`src/rtl/gray_step_tracker_4_bit.sv`:
```
// gray_step_tracker_4_bit: Gray-stream decoder with step classification, position tracking and lock/fault FSM
module gray_step_tracker_4_bit #(
    parameter int POS_WIDTH     = 8,
    parameter int ERR_CNT_WIDTH = 8,
    parameter int ERR_LIMIT     = 3
) (
    input  logic                     Clock,
    input  logic                     Reset,
    input  logic                     Gray_Valid_In,
    input  logic [3:0]               Gray_Code_In,
    input  logic                     Resync_In,
    output logic [3:0]               Binary_Code_Out,
    output logic                     Binary_Valid_Out,
    output logic                     Step_Up_Out,
    output logic                     Step_Down_Out,
    output logic                     Step_Error_Out,
    output logic [POS_WIDTH-1:0]     Position_Out,
    output logic [ERR_CNT_WIDTH-1:0] Error_Count_Out,
    output logic                     Locked_Out,
    output logic                     Fault_Out
);
    localparam logic [1:0] IDLE  = 2'd0;
    localparam logic [1:0] TRACK = 2'd1;
    localparam logic [1:0] FAULT = 2'd2;
    localparam logic [3:0] LIMIT = 4'(ERR_LIMIT);
    localparam logic [ERR_CNT_WIDTH-1:0] ERR_MAX = {ERR_CNT_WIDTH{1'b1}};

    logic [1:0] state;
    logic [1:0] state_next;
    logic [3:0] b_new;
    logic [3:0] b_ref;
    logic [3:0] delta;
    logic [3:0] cons_err;
    logic       classify;
    logic       is_up;
    logic       is_down;
    logic       is_err;
    logic       hit_limit;

    assign Locked_Out = (state == TRACK);
    assign Fault_Out  = (state == FAULT);

    // Decode the sample, classify it against the reference and pick the next state
    always_comb begin
        b_new[3]   = Gray_Code_In[3];
        b_new[2]   = b_new[3] ^ Gray_Code_In[2];
        b_new[1]   = b_new[2] ^ Gray_Code_In[1];
        b_new[0]   = b_new[1] ^ Gray_Code_In[0];
        delta      = b_new - b_ref;
        classify   = Gray_Valid_In && !Resync_In && (state == TRACK);
        is_up      = classify && (delta == 4'd1);
        is_down    = classify && (delta == 4'd15);
        is_err     = classify && (delta != 4'd0) && (delta != 4'd1) && (delta != 4'd15);
        hit_limit  = is_err && ((cons_err + 4'd1) >= LIMIT);
        state_next = Resync_In      ? IDLE  :
                     !Gray_Valid_In ? state :
                     state == IDLE  ? TRACK :
                     hit_limit      ? FAULT : state;
    end

    // Register conversion output, step pulses, counters and state
    always_ff @(posedge Clock or posedge Reset) begin
        if (Reset) begin
            state            <= IDLE;
            b_ref            <= 4'd0;
            cons_err         <= 4'd0;
            Binary_Code_Out  <= 4'd0;
            Binary_Valid_Out <= 1'b0;
            Step_Up_Out      <= 1'b0;
            Step_Down_Out    <= 1'b0;
            Step_Error_Out   <= 1'b0;
            Position_Out     <= '0;
            Error_Count_Out  <= '0;
        end else begin
            state            <= state_next;
            Binary_Valid_Out <= Gray_Valid_In;
            Step_Up_Out      <= is_up;
            Step_Down_Out    <= is_down;
            Step_Error_Out   <= is_err;
            if (Gray_Valid_In)
                Binary_Code_Out <= b_new;
            if (Gray_Valid_In && !Resync_In && state != FAULT)
                b_ref <= b_new;
            cons_err <= Resync_In          ? 4'd0 :
                        is_err             ? cons_err + 4'd1 :
                        (is_up || is_down) ? 4'd0 : cons_err;
            Position_Out <= is_up   ? Position_Out + POS_WIDTH'(1) :
                            is_down ? Position_Out - POS_WIDTH'(1) : Position_Out;
            if (is_err && Error_Count_Out != ERR_MAX)
                Error_Count_Out <= Error_Count_Out + ERR_CNT_WIDTH'(1);
        end
    end
endmodule

```
`config.mk`:
```
export PLATFORM = asap7
export DESIGN_NAME = gray_step_tracker_4_bit
export DESIGN_NICKNAME = d
export VERILOG_FILES = /design/src/rtl/gray_step_tracker_4_bit.sv
export SDC_FILE = /design/constraint.sdc
export NUM_CORES = 1
export LEC_CHECK = 0
export BUFFER_PORTS_ARGS = -buffer_cell BUFx2_ASAP7_75t_R
export CORE_MARGIN = 1
export CORE_UTILIZATION = 41
export CORNER = TC
export CTS_BUF_LIST = BUFx4_ASAP7_75t_R
export CTS_CLUSTER_DIAMETER = 25
export DETAILED_ROUTE_END_ITERATION = 10
export SYNTH_ARGS = -nofsm -noshare
export SYNTH_HDL_FRONTEND = slang
export SYNTH_SLANG_ARGS = --single-unit
```
`constraint.sdc`:
```
# times in ps, capacitances in fF
create_clock -name Clock -period 570 [get_ports Clock]
set_input_delay 28.5 -clock Clock [delete_from_list [all_inputs] [get_ports Clock]]
set_output_delay 28.5 -clock Clock [all_outputs]
set_load 1 [all_outputs]
```
# Word-level counts from Yosys, hierarchy flattened
# Index checks and enable logic that the tools add are counted.
# Widths: inputs -> output; s select.
op_classes:
  add_sub_neg: 5
  magnitude_cmp: 1
  n_eq_ne: 8
  n_mux: 9
  bitwise_logic: 3
  n_reduce_logical: 19
ops:
  columns: ["operator", "count"]
  rows:
  - ["$add 8x1->8 const B", 2]
  - ["$mux 8", 2]
  - ["$mux 4", 3]
  - ["$logic_and 1x1->1", 10]
  - ["$mux 2", 4]
  - ["$ne 8x8->1 const B", 1]
  - ["$sub 8x1->8 const B", 1]
  - ["$reduce_bool 3->1", 2]
  - ["$add 4x1->4 const B", 1]
  - ["$eq 4x1->1 const B", 1]
  - ["$eq 4x4->1 const B", 1]
  - ["$ge 4x2->1 const B", 1]
  - ["$ne 4x1->1 const B", 1]
  - ["$ne 4x4->1 const B", 1]
  - ["$reduce_bool 2->1", 2]
  - ["$reduce_bool 4->1", 1]
  - ["$sub 4x4->4", 1]
  - ["$xor 1x1->1", 3]
  - ["$eq 2x1->1 const B", 1]
  - ["$eq 2x2->1 const B", 1]
  - ["$logic_not 2->1", 1]
  - ["$ne 2x2->1 const B", 1]
  - ["$reduce_and 2->1", 1]
  - ["$logic_not 1->1", 1]
  - ["$logic_or 1x1->1", 1]
word_totals:
  ff_bits: 34
  inputBits: 8
  output_inout_bits: 26
  word_cells: 55

# Depth between registers and ports, before layout
# Gate-level depths: netlist of run 1.
logic_depth:
  ltp_word: 13
  ltp_mapped: 17

# Worst setup path before layout of run 1
# OpenSTA, ideal clock, no wires.
synth_path:
  kind: "input -> register"
  from: "input Gray_Code_In[0]"
  to: "register Position_Out[6]"
  setup_time_ps: 8.6
  t_arrival_ps: 487.3
  required_ps: 561.4
  slack_ps: 74.0
  path_stages: 17
  n_path_buf: 0
  path_cell_list: "XNOR2x2 XNOR2x1 AND2x2 FAx1 XNOR2x2 XNOR2x2 OR2x2 INVx1 OA21x2 AND2x2 FAx1 INVx1 OR4x1 INVx1 AND4x1 AO21x1 XNOR2x2"
synth_between:
  elab_chain_cells: 5
  elab_cells_between_ends: 8
synth_lines:
  columns: ["item", "line_no", "text"]
  rows:
  - ["start, declared", "10", "input logic [3:0] Gray_Code_In,"]
  - ["$xor 1x1->1 (*)", "48", "b_new[0] = b_new[1] ^ Gray_Code_In[0];"]
  - ["$sub 4x4->4 (*)", "49", "delta = b_new - b_ref;"]
  - ["$eq 4x1->1 (*)", "51", "is_up = classify && (delta == 4'd1);"]
  - ["$logic_and 1x1->1 (*)", "51", null]
  - ["via is_up", "35", "logic is_up;"]
  - ["$mux 8 or $reduce_bool 2->1 (tied branches)", null, null]
  - ["end signal, assigned", "87", "Position_Out <= is_up ? Position_Out + POS_WIDTH'(1) :"]
  - ["end, declared", "17", "output logic [POS_WIDTH-1:0] Position_Out,"]
# The timed path passes the listed nets; every way through them passes the cells marked *.
# A chain may end at the register's enable or synchronous reset.

# Final worst setup path of run 1
layout_path:
  from: "register b_ref[0]"
  to: "register Position_Out[6]"
layout_between:
  elab_chain_cells: 4
  elab_cells_between_ends: 7
layout_lines:
  columns: ["item", "line_no", "text"]
  rows:
  - ["start, declared", "31", "logic [3:0] b_ref;"]
  - ["start signal, assigned", "83", "b_ref <= b_new;"]
  - ["$sub 4x4->4 (*)", "49", null]
  - ["$eq 4x1->1 (*)", "51", null]
  - ["$logic_and 1x1->1 (*)", "51", null]
  - ["via is_up", "35", null]
  - ["$mux 8 or $reduce_bool 2->1 (tied branches)", null, null]
# Marked as above.

==> impl_metrics.env, run 1 <==
export IMPL_drv_slew=0
export IMPL_first_pass_iters=4
export IMPL_clk_latency_ps=54
export IMPL_drt_iter0_markers=66
export IMPL_die_width_um=10.5
export IMPL_row_count=31
export IMPL_cp_end_kind="flip-flop"
export IMPL_grt_max_degree=35
export IMPL_wl_um=474
export IMPL_viasPerCell=5.53
export IMPL_r2r_setup_slack_ps=64
export IMPL_diodes=0
export IMPL_synth_area_leader_cell="DFFASRHQNx1"
export IMPL_grt_pass1_wl_um=809
export IMPL_r2r_start="b_ref[0]"
export IMPL_pre_cts_ws_ps=24.8
export IMPL_ios=34
export IMPL_clk_pin_slew_ps=21
export IMPL_relSlewSlack_pct=67.5
export IMPL_hold_depth=3
export IMPL_multiInputGateArea_um2=14.0
export IMPL_wl_m3_um=228
export IMPL_cts_tree="done"
export IMPL_fmax_mhz=1970
export IMPL_leakage_uw=0.0250
export IMPL_slowest_delay_ps=75
export IMPL_ys_warn_count=1
export IMPL_grtUsageTotal_pct=5.61
export IMPL_fin_util_pct=50.4
export IMPL_cts_root_buf="BUFx4"
export IMPL_vias=1918
export IMPL_drc=0
export IMPL_status="finished, final reports clean"
export IMPL_wl_per_cell_um=1.37
export IMPL_synth_cell_types=32
export IMPL_finalSetupTns_ps=0
export IMPL_power_density_nw_per_um2=6610
export IMPL_seq_area_um2=12.9
export IMPL_place_inst=338
export IMPL_tightest_slew_ps=104
export IMPL_place_gp_congestion=0.509
export IMPL_dr_max_layer_used="M5"
export IMPL_hold_end="state[0]"
export IMPL_syn_to_final_growth_pct=20.5
export IMPL_clock_sinks=34
export IMPL_finalSetupViolations=0
export IMPL_design_area_um2=35.5
export IMPL_hold_viol=0
export IMPL_vdd_drop_max_v=0.00144
export IMPL_required_ps=608
export IMPL_grt_ovfl_total=0
export IMPL_fin_crit_ps=506
export IMPL_ys_flop_type="DFFASRHQNx1"
export IMPL_synthArstFlopShare_pct=100
export IMPL_final_fill_count=399
export IMPL_postSynthAreaPerCell_um2=0.138
export IMPL_fin_worst_skew_ps=3.20
export IMPL_synth_top_area_share_pct=43.7
export IMPL_coreArea_um2=70.5
export IMPL_postPlaceCellArea_um2=34.7
export IMPL_ys_top_cells_by_area="DFFASRHQNx1 44%, XNOR2x2 8.2%, INVx1 7.0%, OA21x2 4.8%, AO21x1 3.9%"
export IMPL_ys_top_cells_by_count="47 x INVx1, 34 x DFFASRHQNx1, 15 x XNOR2x2, 14 x OA21x2, 13 x AO21x1"
export IMPL_crit_slowest_cell="DFFASRHQNx1"
export IMPL_dieHeight_um=10.5
export IMPL_synth_most_common_cell="INVx1"
export IMPL_nNetsFinal=294
export IMPL_wl_m4_um=37
export IMPL_antenna_left=0
export IMPL_startpoint_type="flip-flop"
export IMPL_period_share_pct=88.8
export IMPL_cts_made_buffers=5
export IMPL_ff2ff_path_depth=16
export IMPL_ys_seq_area_share_pct=43.7
export IMPL_layout_setup_ws_ps=63.6
export IMPL_hold_class="in2reg"
export IMPL_cts_buffer_depth=2
export IMPL_syn_area_um2=29.5
export IMPL_ys_seq_elements=34
export IMPL_hp_start="Resync_In"
export IMPL_dieArea_um2=110
export IMPL_postCtsResizedCells=0
export IMPL_syn_instance_count=214
export IMPL_worstSetupPathType="reg2reg"
export IMPL_r2r_end="Position_Out[6]"
export IMPL_rsz0062_at_grt="no"
export IMPL_layout_drive_gt1_share_pct=34.0
export IMPL_m2_length_um=193
export IMPL_cap_violations=0
export IMPL_htreeDepth=2
export IMPL_start_util_pct=41.9
export IMPL_cp_arrival_ps=544
export IMPL_dpl_hpwl_um=366
export IMPL_fin_cells=347
export IMPL_port_buffers=33
export IMPL_cp_common_cell="INVx1"
export IMPL_worstPathCellList="INVx1, AND2x2, FAx1, XNOR2x2, XNOR2x2, OR2x2, INVx1, OA21x2, AND2x2, FAx1, INVx1, OR4x1, INVx1, AND4x1, AO21x1, XNOR2x2"
export IMPL_grt_pass1_vias=1846
export IMPL_crit_fanout=7
==> report_power, final <==
group / total, µW / switching (µW) / internal [µW] / leakage [µW]
registers: 94.1 / 16.5 / 77.6 / 0.00589
logic: 98.2 / 47.6 / 50.5 / 0.0183
clock network: 42.7 / 22.9 / 19.8 / 0.000819
==> metrics by stage <==
stage	total power, µW	hold slack [ps]
2_1_floorplan	173	18.1
3_3_place_gp	194	49.5
3_5_place_dp	195	49.7
4_1_cts	238	5.01
5_1_grt	246	4.33
6_report	235	5.19
==> sequential cells by signal (all words and copies together) (netlist names), 2 cells and up <==
| signal | cells |
|---|---|
| Error_Count_Out | 8 |
| Binary_Code_Out | 4 |
| state | 2 |
| b_ref | 4 |
| Position_Out | 8 |
| cons_err | 4 |
==> per-layer routing <==
layer | up-vias | track usage, %
M1 | 778 | -
M2 | 1031 | 12.6
M6 | 0 | 0
M3 | 89 | 11.3
M7 | - | 0
M4 | 20 | 1.80
M5 | 0 | 1.68
==> cells by family after synthesis <==
family	Yosys count	synth area share, %
AO/OA/AOI/OAI	42	15.3
XOR/XNOR	20	11.1
adder cells (fa/ha/maj)	3	1.88
buffers and inverters	53	8.89
flip-flops	34	43.7
other	1	0.148
AND/OR/NAND/NOR	61	19.1
==> layout make-up <==
class / count / share of cell area, %
clock buffer: 6 / 1.72
clock inverter: 2 / 0.328
inverter: 48 / 5.95
multi-input combinational: 126 / 39.3
sequential: 34 / 36.3
tap: 62 / 5.09
tie: 34 / 4.18
timing repair buffer: 35 / 7.22
==> what timing repair did <==
action                                 4_1_cts  5_1_grt
setup buffers                                0        0
hold buffers                                 1        0
endpoints found under the hold margin        1        0
==> layout by cell type (no fill, tap or decap), types with 2 or more instances in the layout <==
master,instances
AND2x2,10
AND3x1,12
AND4x1,4
AO21x1,13
AO221x1,2
AO32x1,3
AOI21x1,4
BUFx2,34
BUFx4,6
DFFASRHQNx1,34
FAx1,2
INVx1,47
INVx2,3
NAND2x1,9
NOR2x1,12
OA211x2,4
OA21x2,14
OR2x2,3
OR3x1,3
OR4x1,3
TIEHIx1,34
XNOR2x1,4
XNOR2x2,15
==> critical path, delay by kind of cell (launching register included) <==
kind,cells,cell delay (ps)
compound gates,2,42
simple gates,5,156
xor+xnor,3,92
buf+inv,4,64
fa+ha+maj,2,58
flops,1,75
==> worst max path at each step <==
stage                                from         endpoint  depth (start not counted)
after floorplan           Gray_Code_In[0]  Position_Out[6]                         17
after CTS                        b_ref[0]  Position_Out[6]                         16
after global routing             b_ref[0]  Position_Out[6]                         16
after detailed placement  Gray_Code_In[3]  Position_Out[6]                         18
after global placement    Gray_Code_In[3]  Position_Out[6]                         18
final                            b_ref[0]  Position_Out[6]                         16
Power figures use the tool's default switching activity.
==> inputs of run 2 (changes only) <==
Settings changed: CTS_BUF_LIST BUFx4_ASAP7_75t_R to BUFx8_ASAP7_75t_R.
==> run 2 against run 1 <==
Global-route usage is essentially flat. Sequential share of layout area fell by 0.35 points. Cell count shrank 0.29%. Highest routed layer unchanged. Wire length is 0.21% higher. Via count decreased by 0.31%. Combinational power about the same. Utilization grew 0.50 points. Sequential cell count unchanged. Sequential power grew 0.5%. Clock power up 41%. Total power up 7.5%. Non-clock buffer count is 1 lower.
==> impl_metrics.env, run 2 (synthesis gave the netlist of run 1 again) <==
export IMPL_period_share_pct=88.5
export IMPL_r2r_end="Position_Out[6]"
export IMPL_status="finished, final reports clean"
export IMPL_grt_ovfl_total=0
export IMPL_fin_cells=346
export IMPL_place_inst=338
export IMPL_r2r_start="b_ref[0]"
export IMPL_final_cell_mix="48 x INVx1, 34 x DFFASRHQNx1, 34 x TIEHIx1"
export IMPL_viasPerCell=5.53
export IMPL_wl_um=475
export IMPL_grt_pass1_vias=1828
export IMPL_hold_class="in2reg"
export IMPL_r2r_setup_slack_ps=65
export IMPL_hold_end="Binary_Valid_Out"
export IMPL_clk_pin_slew_ps=14
export IMPL_leakage_uw=0.0256
export IMPL_coreArea_um2=70.5
export IMPL_drc=0
export IMPL_clock_sinks=34
export IMPL_relSlewSlack_pct=68.2
export IMPL_hold_viol=0
export IMPL_dpl_hpwl_um=366
export IMPL_fin_worst_skew_ps=1.92
export IMPL_antenna_left=0
export IMPL_finalSetupViolations=0
export IMPL_ff2ff_path_depth=16
export IMPL_swShare_pct=34.7
export IMPL_largestRegisters="Error_Count_Out (8), Position_Out (8)"
export IMPL_grt_pass1_wl_um=809
export IMPL_hold_depth=1
export IMPL_intPower_uw=165
export IMPL_fmax_mhz=1980
export IMPL_nNetsFinal=293
export IMPL_pre_cts_ws_ps=24.8
export IMPL_required_ps=611
export IMPL_layout_drive_gt1_share_pct=33.5
export IMPL_whs_ps=1.29
export IMPL_layout_setup_ws_ps=65.5
export IMPL_finalSetupTns_ps=0
export IMPL_p_sw_uw=87.7
export IMPL_cap_violations=0
export IMPL_postCtsResizedCells=0
export IMPL_power_density_nw_per_um2=7030
export IMPL_first_pass_iters=4
export IMPL_cts_buffer_depth=2
export IMPL_cts_root_buf="BUFx8"
export IMPL_vias=1912
export IMPL_crit_fanout=7
export IMPL_start_util_pct=41.9
export IMPL_fin_crit_ps=505
export IMPL_tightest_slew_ps=102
export IMPL_cp_arrival_ps=545
export IMPL_final_fill_count=401
export IMPL_cts_tree="done"
export IMPL_clk_latency_ps=46
export IMPL_grtUsageTotal_pct=5.66
export IMPL_wl_per_cell_um=1.37
export IMPL_holdBufCountCts=0
export IMPL_cp_end_kind="flip-flop"
export IMPL_die_width_um=10.5
export IMPL_diodes=0
export IMPL_combPwrFrac_pct=38.8
export IMPL_dieArea_um2=110
export IMPL_drv_slew=0
export IMPL_syn_to_final_growth_pct=21.6
export IMPL_worstSetupPathType="reg2reg"
export IMPL_grt_max_degree=35
export IMPL_place_gp_congestion=0.509
export IMPL_power_total_uw=252
export IMPL_cts_setup_buffers=0
export IMPL_port_buffers=33
export IMPL_row_count=31
export IMPL_layout_commonest_cell="INVx1"
export IMPL_drt_iter0_markers=69
export IMPL_ios=34
export IMPL_htreeDepth=2
export IMPL_seqPwrFrac_pct=37.5
export IMPL_hp_start="Gray_Valid_In"
export IMPL_startpoint_type="flip-flop"
export IMPL_cts_made_buffers=5
export IMPL_dieHeight_um=10.5
export IMPL_vdd_drop_max_v=0.00151
export IMPL_clkPwrFrac_pct=23.7
export IMPL_rsz0062_at_grt="no"
==> run 2: cell count changes in the layout (fill, tap and decap cells not counted), sizes merged <==
cell	delta
BUF	-1
==> run 2: worst max path at each step <==
stage	start	end	slack, ps	cells past startpoint
after detailed placement	Gray_Code_In[3]	Position_Out[6]	25	18
final	b_ref[0]	Position_Out[6]	65	16
after floorplan	Gray_Code_In[0]	Position_Out[6]	74	17
after global routing	b_ref[0]	Position_Out[6]	47	16
after global placement	Gray_Code_In[3]	Position_Out[6]	33	18
after CTS	b_ref[0]	Position_Out[6]	65	16
==> run 2: critical path, cell delays in order, from the launching register on <==
cell and delay, ps:
DFFASRHQNx1 73, INVx1 18, AND2x2 25, FAx1 23
XNOR2x2 41, XNOR2x2 29, OR2x2 19, INVx1 8
OA21x2 24, AND2x2 34, FAx1 36, INVx1 27
OR4x1 47, INVx1 12, AND4x1 30, AO21x1 18
XNOR2x2 34
==> run 2: metrics by stage <==
step                area (µm²)  util (%)
global placement          34.7      49.3
detailed placement        34.7      49.3
CTS                       35.9      50.9
finish                    35.9      50.9
floorplan                 31.0         -
global route              35.9      50.9
==> run 2: final cells by class <==
| cell class | count | area (µm²) | area share, % |
|---|---|---|---|
| clock inverter | 2 | 0.102 | 0.284 |
| clock buffer | 6 | 1.05 | 2.92 |
| timing repair buffer | 34 | 2.49 | 6.95 |
| sequential | 34 | 12.9 | 35.9 |
| tie | 34 | 1.49 | 4.14 |
| tap | 62 | 1.81 | 5.04 |
| multi-input combinational | 126 | 14.0 | 38.9 |
| inverter | 48 | 2.11 | 5.89 |
==> run 2: routing by layer <==
| layer | wire length [µm] | up-vias | global-route usage (%) |
|---|---|---|---|
| M3 | 226 | 95 | 11.3 |
| M2 | 193 | 1022 | 12.6 |
| M1 | - | 776 | - |
| M4 | 39 | 19 | 1.80 |
| M6 | 0 | 0 | 0 |
| M5 | 15 | 0 | 2.03 |
| M7 | 0 | - | 0 |
==> run 2: power groups by stage <==
stage               Combinational (µW)  Clock (µW)  Sequential [µW]
floorplan                         79.8           0             93.3
global placement                  98.3           0             96.1
detailed placement                99.0           0             96.1
CTS                               99.1        61.3             94.8
global route                       104        64.0             96.1
finish                            97.9        60.0             94.6
==> inputs of run 3 (changes only) <==
Settings changed: PLACE_DENSITY from default to 0.74.
==> run 3 against run 2 <==
Sequential power about the same. Cell count grew 0.29%. Maximum frequency fell by 0.47%. Utilization rose by 0.10 points. Critical path depth unchanged. Wire length shrank 0.63%. Non-clock buffer count is 1 higher. Sequential share of layout area is 0.073 points lower. Design area up 0.20%. Global-route usage fell by 0.059 points. Sequential cell count did not move. Die area did not move. Critical endpoint unchanged. Highest routed layer unchanged.
==> impl_metrics.env, run 3 (synthesis gave the netlist of run 1 again) <==
export IMPL_status="finished, final reports clean"
export IMPL_wl_per_cell_um=1.36
export IMPL_drv_slew=0
export IMPL_cp_arrival_ps=548
export IMPL_clkPwrFrac_pct=23.9
export IMPL_drt_iter0_markers=55
export IMPL_hold_class="in2async"
export IMPL_postCtsResizedCells=0
export IMPL_hold_viol=0
export IMPL_ff2ff_path_depth=16
export IMPL_syn_to_final_growth_pct=21.9
export IMPL_clock_sinks=34
export IMPL_relSlewSlack_pct=66.3
export IMPL_worstSetupPathType="reg2reg"
export IMPL_wl_um=472
export IMPL_coreArea_um2=70.5
export IMPL_grt_ovfl_total=0
export IMPL_leakage_uw=0.0257
export IMPL_row_count=31
export IMPL_cts_buffer_depth=2
export IMPL_dieArea_um2=110
export IMPL_fin_crit_ps=507
export IMPL_fin_util_pct=51.0
export IMPL_cap_violations=0
export IMPL_place_gp_congestion=0.495
export IMPL_finalSetupTns_ps=0
export IMPL_grtUsageTotal_pct=5.60
export IMPL_cp_end_kind="flip-flop"
export IMPL_r2r_start="b_ref[0]"
export IMPL_crit_fanout=7
export IMPL_rsz0062_at_grt="no"
export IMPL_antenna_left=0
export IMPL_drc=0
export IMPL_endpoint="Position_Out[6]"
export IMPL_holdBufCountCts=1
export IMPL_nNetsFinal=294
export IMPL_ios=34
export IMPL_grt_max_degree=23
export IMPL_period_share_pct=88.9
export IMPL_dpl_hpwl_um=363
export IMPL_clk_pin_slew_ps=15
export IMPL_seqPwrFrac_pct=37.3
export IMPL_layout_commonest_cell="INVx1"
export IMPL_start_util_pct=41.9
export IMPL_r2r_setup_slack_ps=63
export IMPL_combPwrFrac_pct=38.8
export IMPL_grt_pass1_wl_um=804
export IMPL_vdd_drop_max_v=0.00161
export IMPL_final_fill_count=400
export IMPL_vias=1974
export IMPL_r2r_end="Position_Out[6]"
export IMPL_first_pass_iters=3
export IMPL_p_sw_uw=88.4
export IMPL_viasPerCell=5.69
export IMPL_tightest_slew_ps=108
export IMPL_dieHeight_um=10.5
export IMPL_grt_pass1_vias=1887
export IMPL_die_width_um=10.5
export IMPL_htreeDepth=2
export IMPL_fin_worst_skew_ps=2.74
export IMPL_final_cell_mix="48 x INVx1, 34 x DFFASRHQNx1, 34 x TIEHIx1, 34 x BUFx2, 15 x XNOR2x2"
export IMPL_fmax_mhz=1970
export IMPL_cts_root_buf="BUFx8"
export IMPL_cts_tree="done"
export IMPL_required_ps=611
export IMPL_intPower_uw=165
export IMPL_cts_made_buffers=5
export IMPL_critPathLaunch="b_ref[0]"
export IMPL_cts_setup_buffers=0
export IMPL_clk_latency_ps=47
export IMPL_finalSetupViolations=0
export IMPL_power_density_nw_per_um2=7040
export IMPL_swShare_pct=34.9
export IMPL_layout_drive_gt1_share_pct=33.7
export IMPL_diodes=0
export IMPL_largestRegisters="Error_Count_Out (8), Position_Out (8)"
export IMPL_port_buffers=33
export IMPL_startpoint_type="flip-flop"
==> run 3: cell count changes in the layout (fill, tap and decap cells not counted) <==
cell   delta
BUFx2     +1
==> run 3: metrics by stage <==
stage	total power (µW)	cells	setup WS [ps]	hold slack [ps]	instance area, µm²
finish	253	347	63.1	4.63	36.0
global placement	193	338	35.0	48.4	34.7
global route	264	347	48.1	8.54	36.0
CTS	255	347	64.8	6.08	36.0
floorplan	173	247	74.0	18.1	31.0
detailed placement	195	338	24.7	48.3	34.7
==> run 3: per-layer routing <==
metal  track usage, %  wire [µm]
M7                  0          0
M4               2.02         33
M5               2.07         17
M6                  0          0
M2               11.4        180
M3               11.8        240
==> run 3: layout make-up <==
| class | count | area (µm²) | share of cell area [%] |
|---|---|---|---|
| repair buffers | 35 | 2.57 | 7.13 |
| inverters | 48 | 2.11 | 5.88 |
| multi-input cells | 126 | 14.0 | 38.8 |
| well taps | 62 | 1.81 | 5.03 |
| clock inverters | 2 | 0.102 | 0.284 |
| clock buffers | 6 | 1.05 | 2.92 |
| tie cells | 34 | 1.49 | 4.13 |
| flip-flops and latches | 34 | 12.9 | 35.8 |
==> run 3: power by group through the flow <==
| stage | Clock (µW) | Sequential [µW] | Combinational (µW) |
|---|---|---|---|
| 6_report | 60.5 | 94.4 | 98.4 |
| 5_1_grt | 63.7 | 95.6 | 104 |
| 4_1_cts | 61.5 | 94.5 | 99.3 |
| 3_5_place_dp | 0 | 95.8 | 98.7 |
| 3_3_place_gp | 0 | 95.6 | 97.7 |
| 2_1_floorplan | 0 | 93.3 | 79.8 |
==> run 3: critical path, stage by stage (launching register included) <==
cell         delay, ps
DFFASRHQNx1         72
INVx1               17
AND2x2              25
FAx1                22
XNOR2x2             40
XNOR2x2             29
OR2x2               20
INVx1                8
OA21x2              24
AND2x2              34
FAx1                37
INVx1               28
OR4x1               47
INVx1               12
AND4x1              30
AO21x1              18
XNOR2x2             34
==> run 3: worst min path at each step <==
stage / startpoint / cells past startpoint / to
finish: Reset / 2 / Position_Out[5]
global route: Reset / 2 / Position_Out[5]
CTS: Reset / 2 / Position_Out[5]
detailed placement: Gray_Valid_In / 1 / Binary_Valid_Out
global placement: Gray_Valid_In / 1 / Binary_Valid_Out
floorplan: Gray_Valid_In / 0 / Binary_Valid_Out
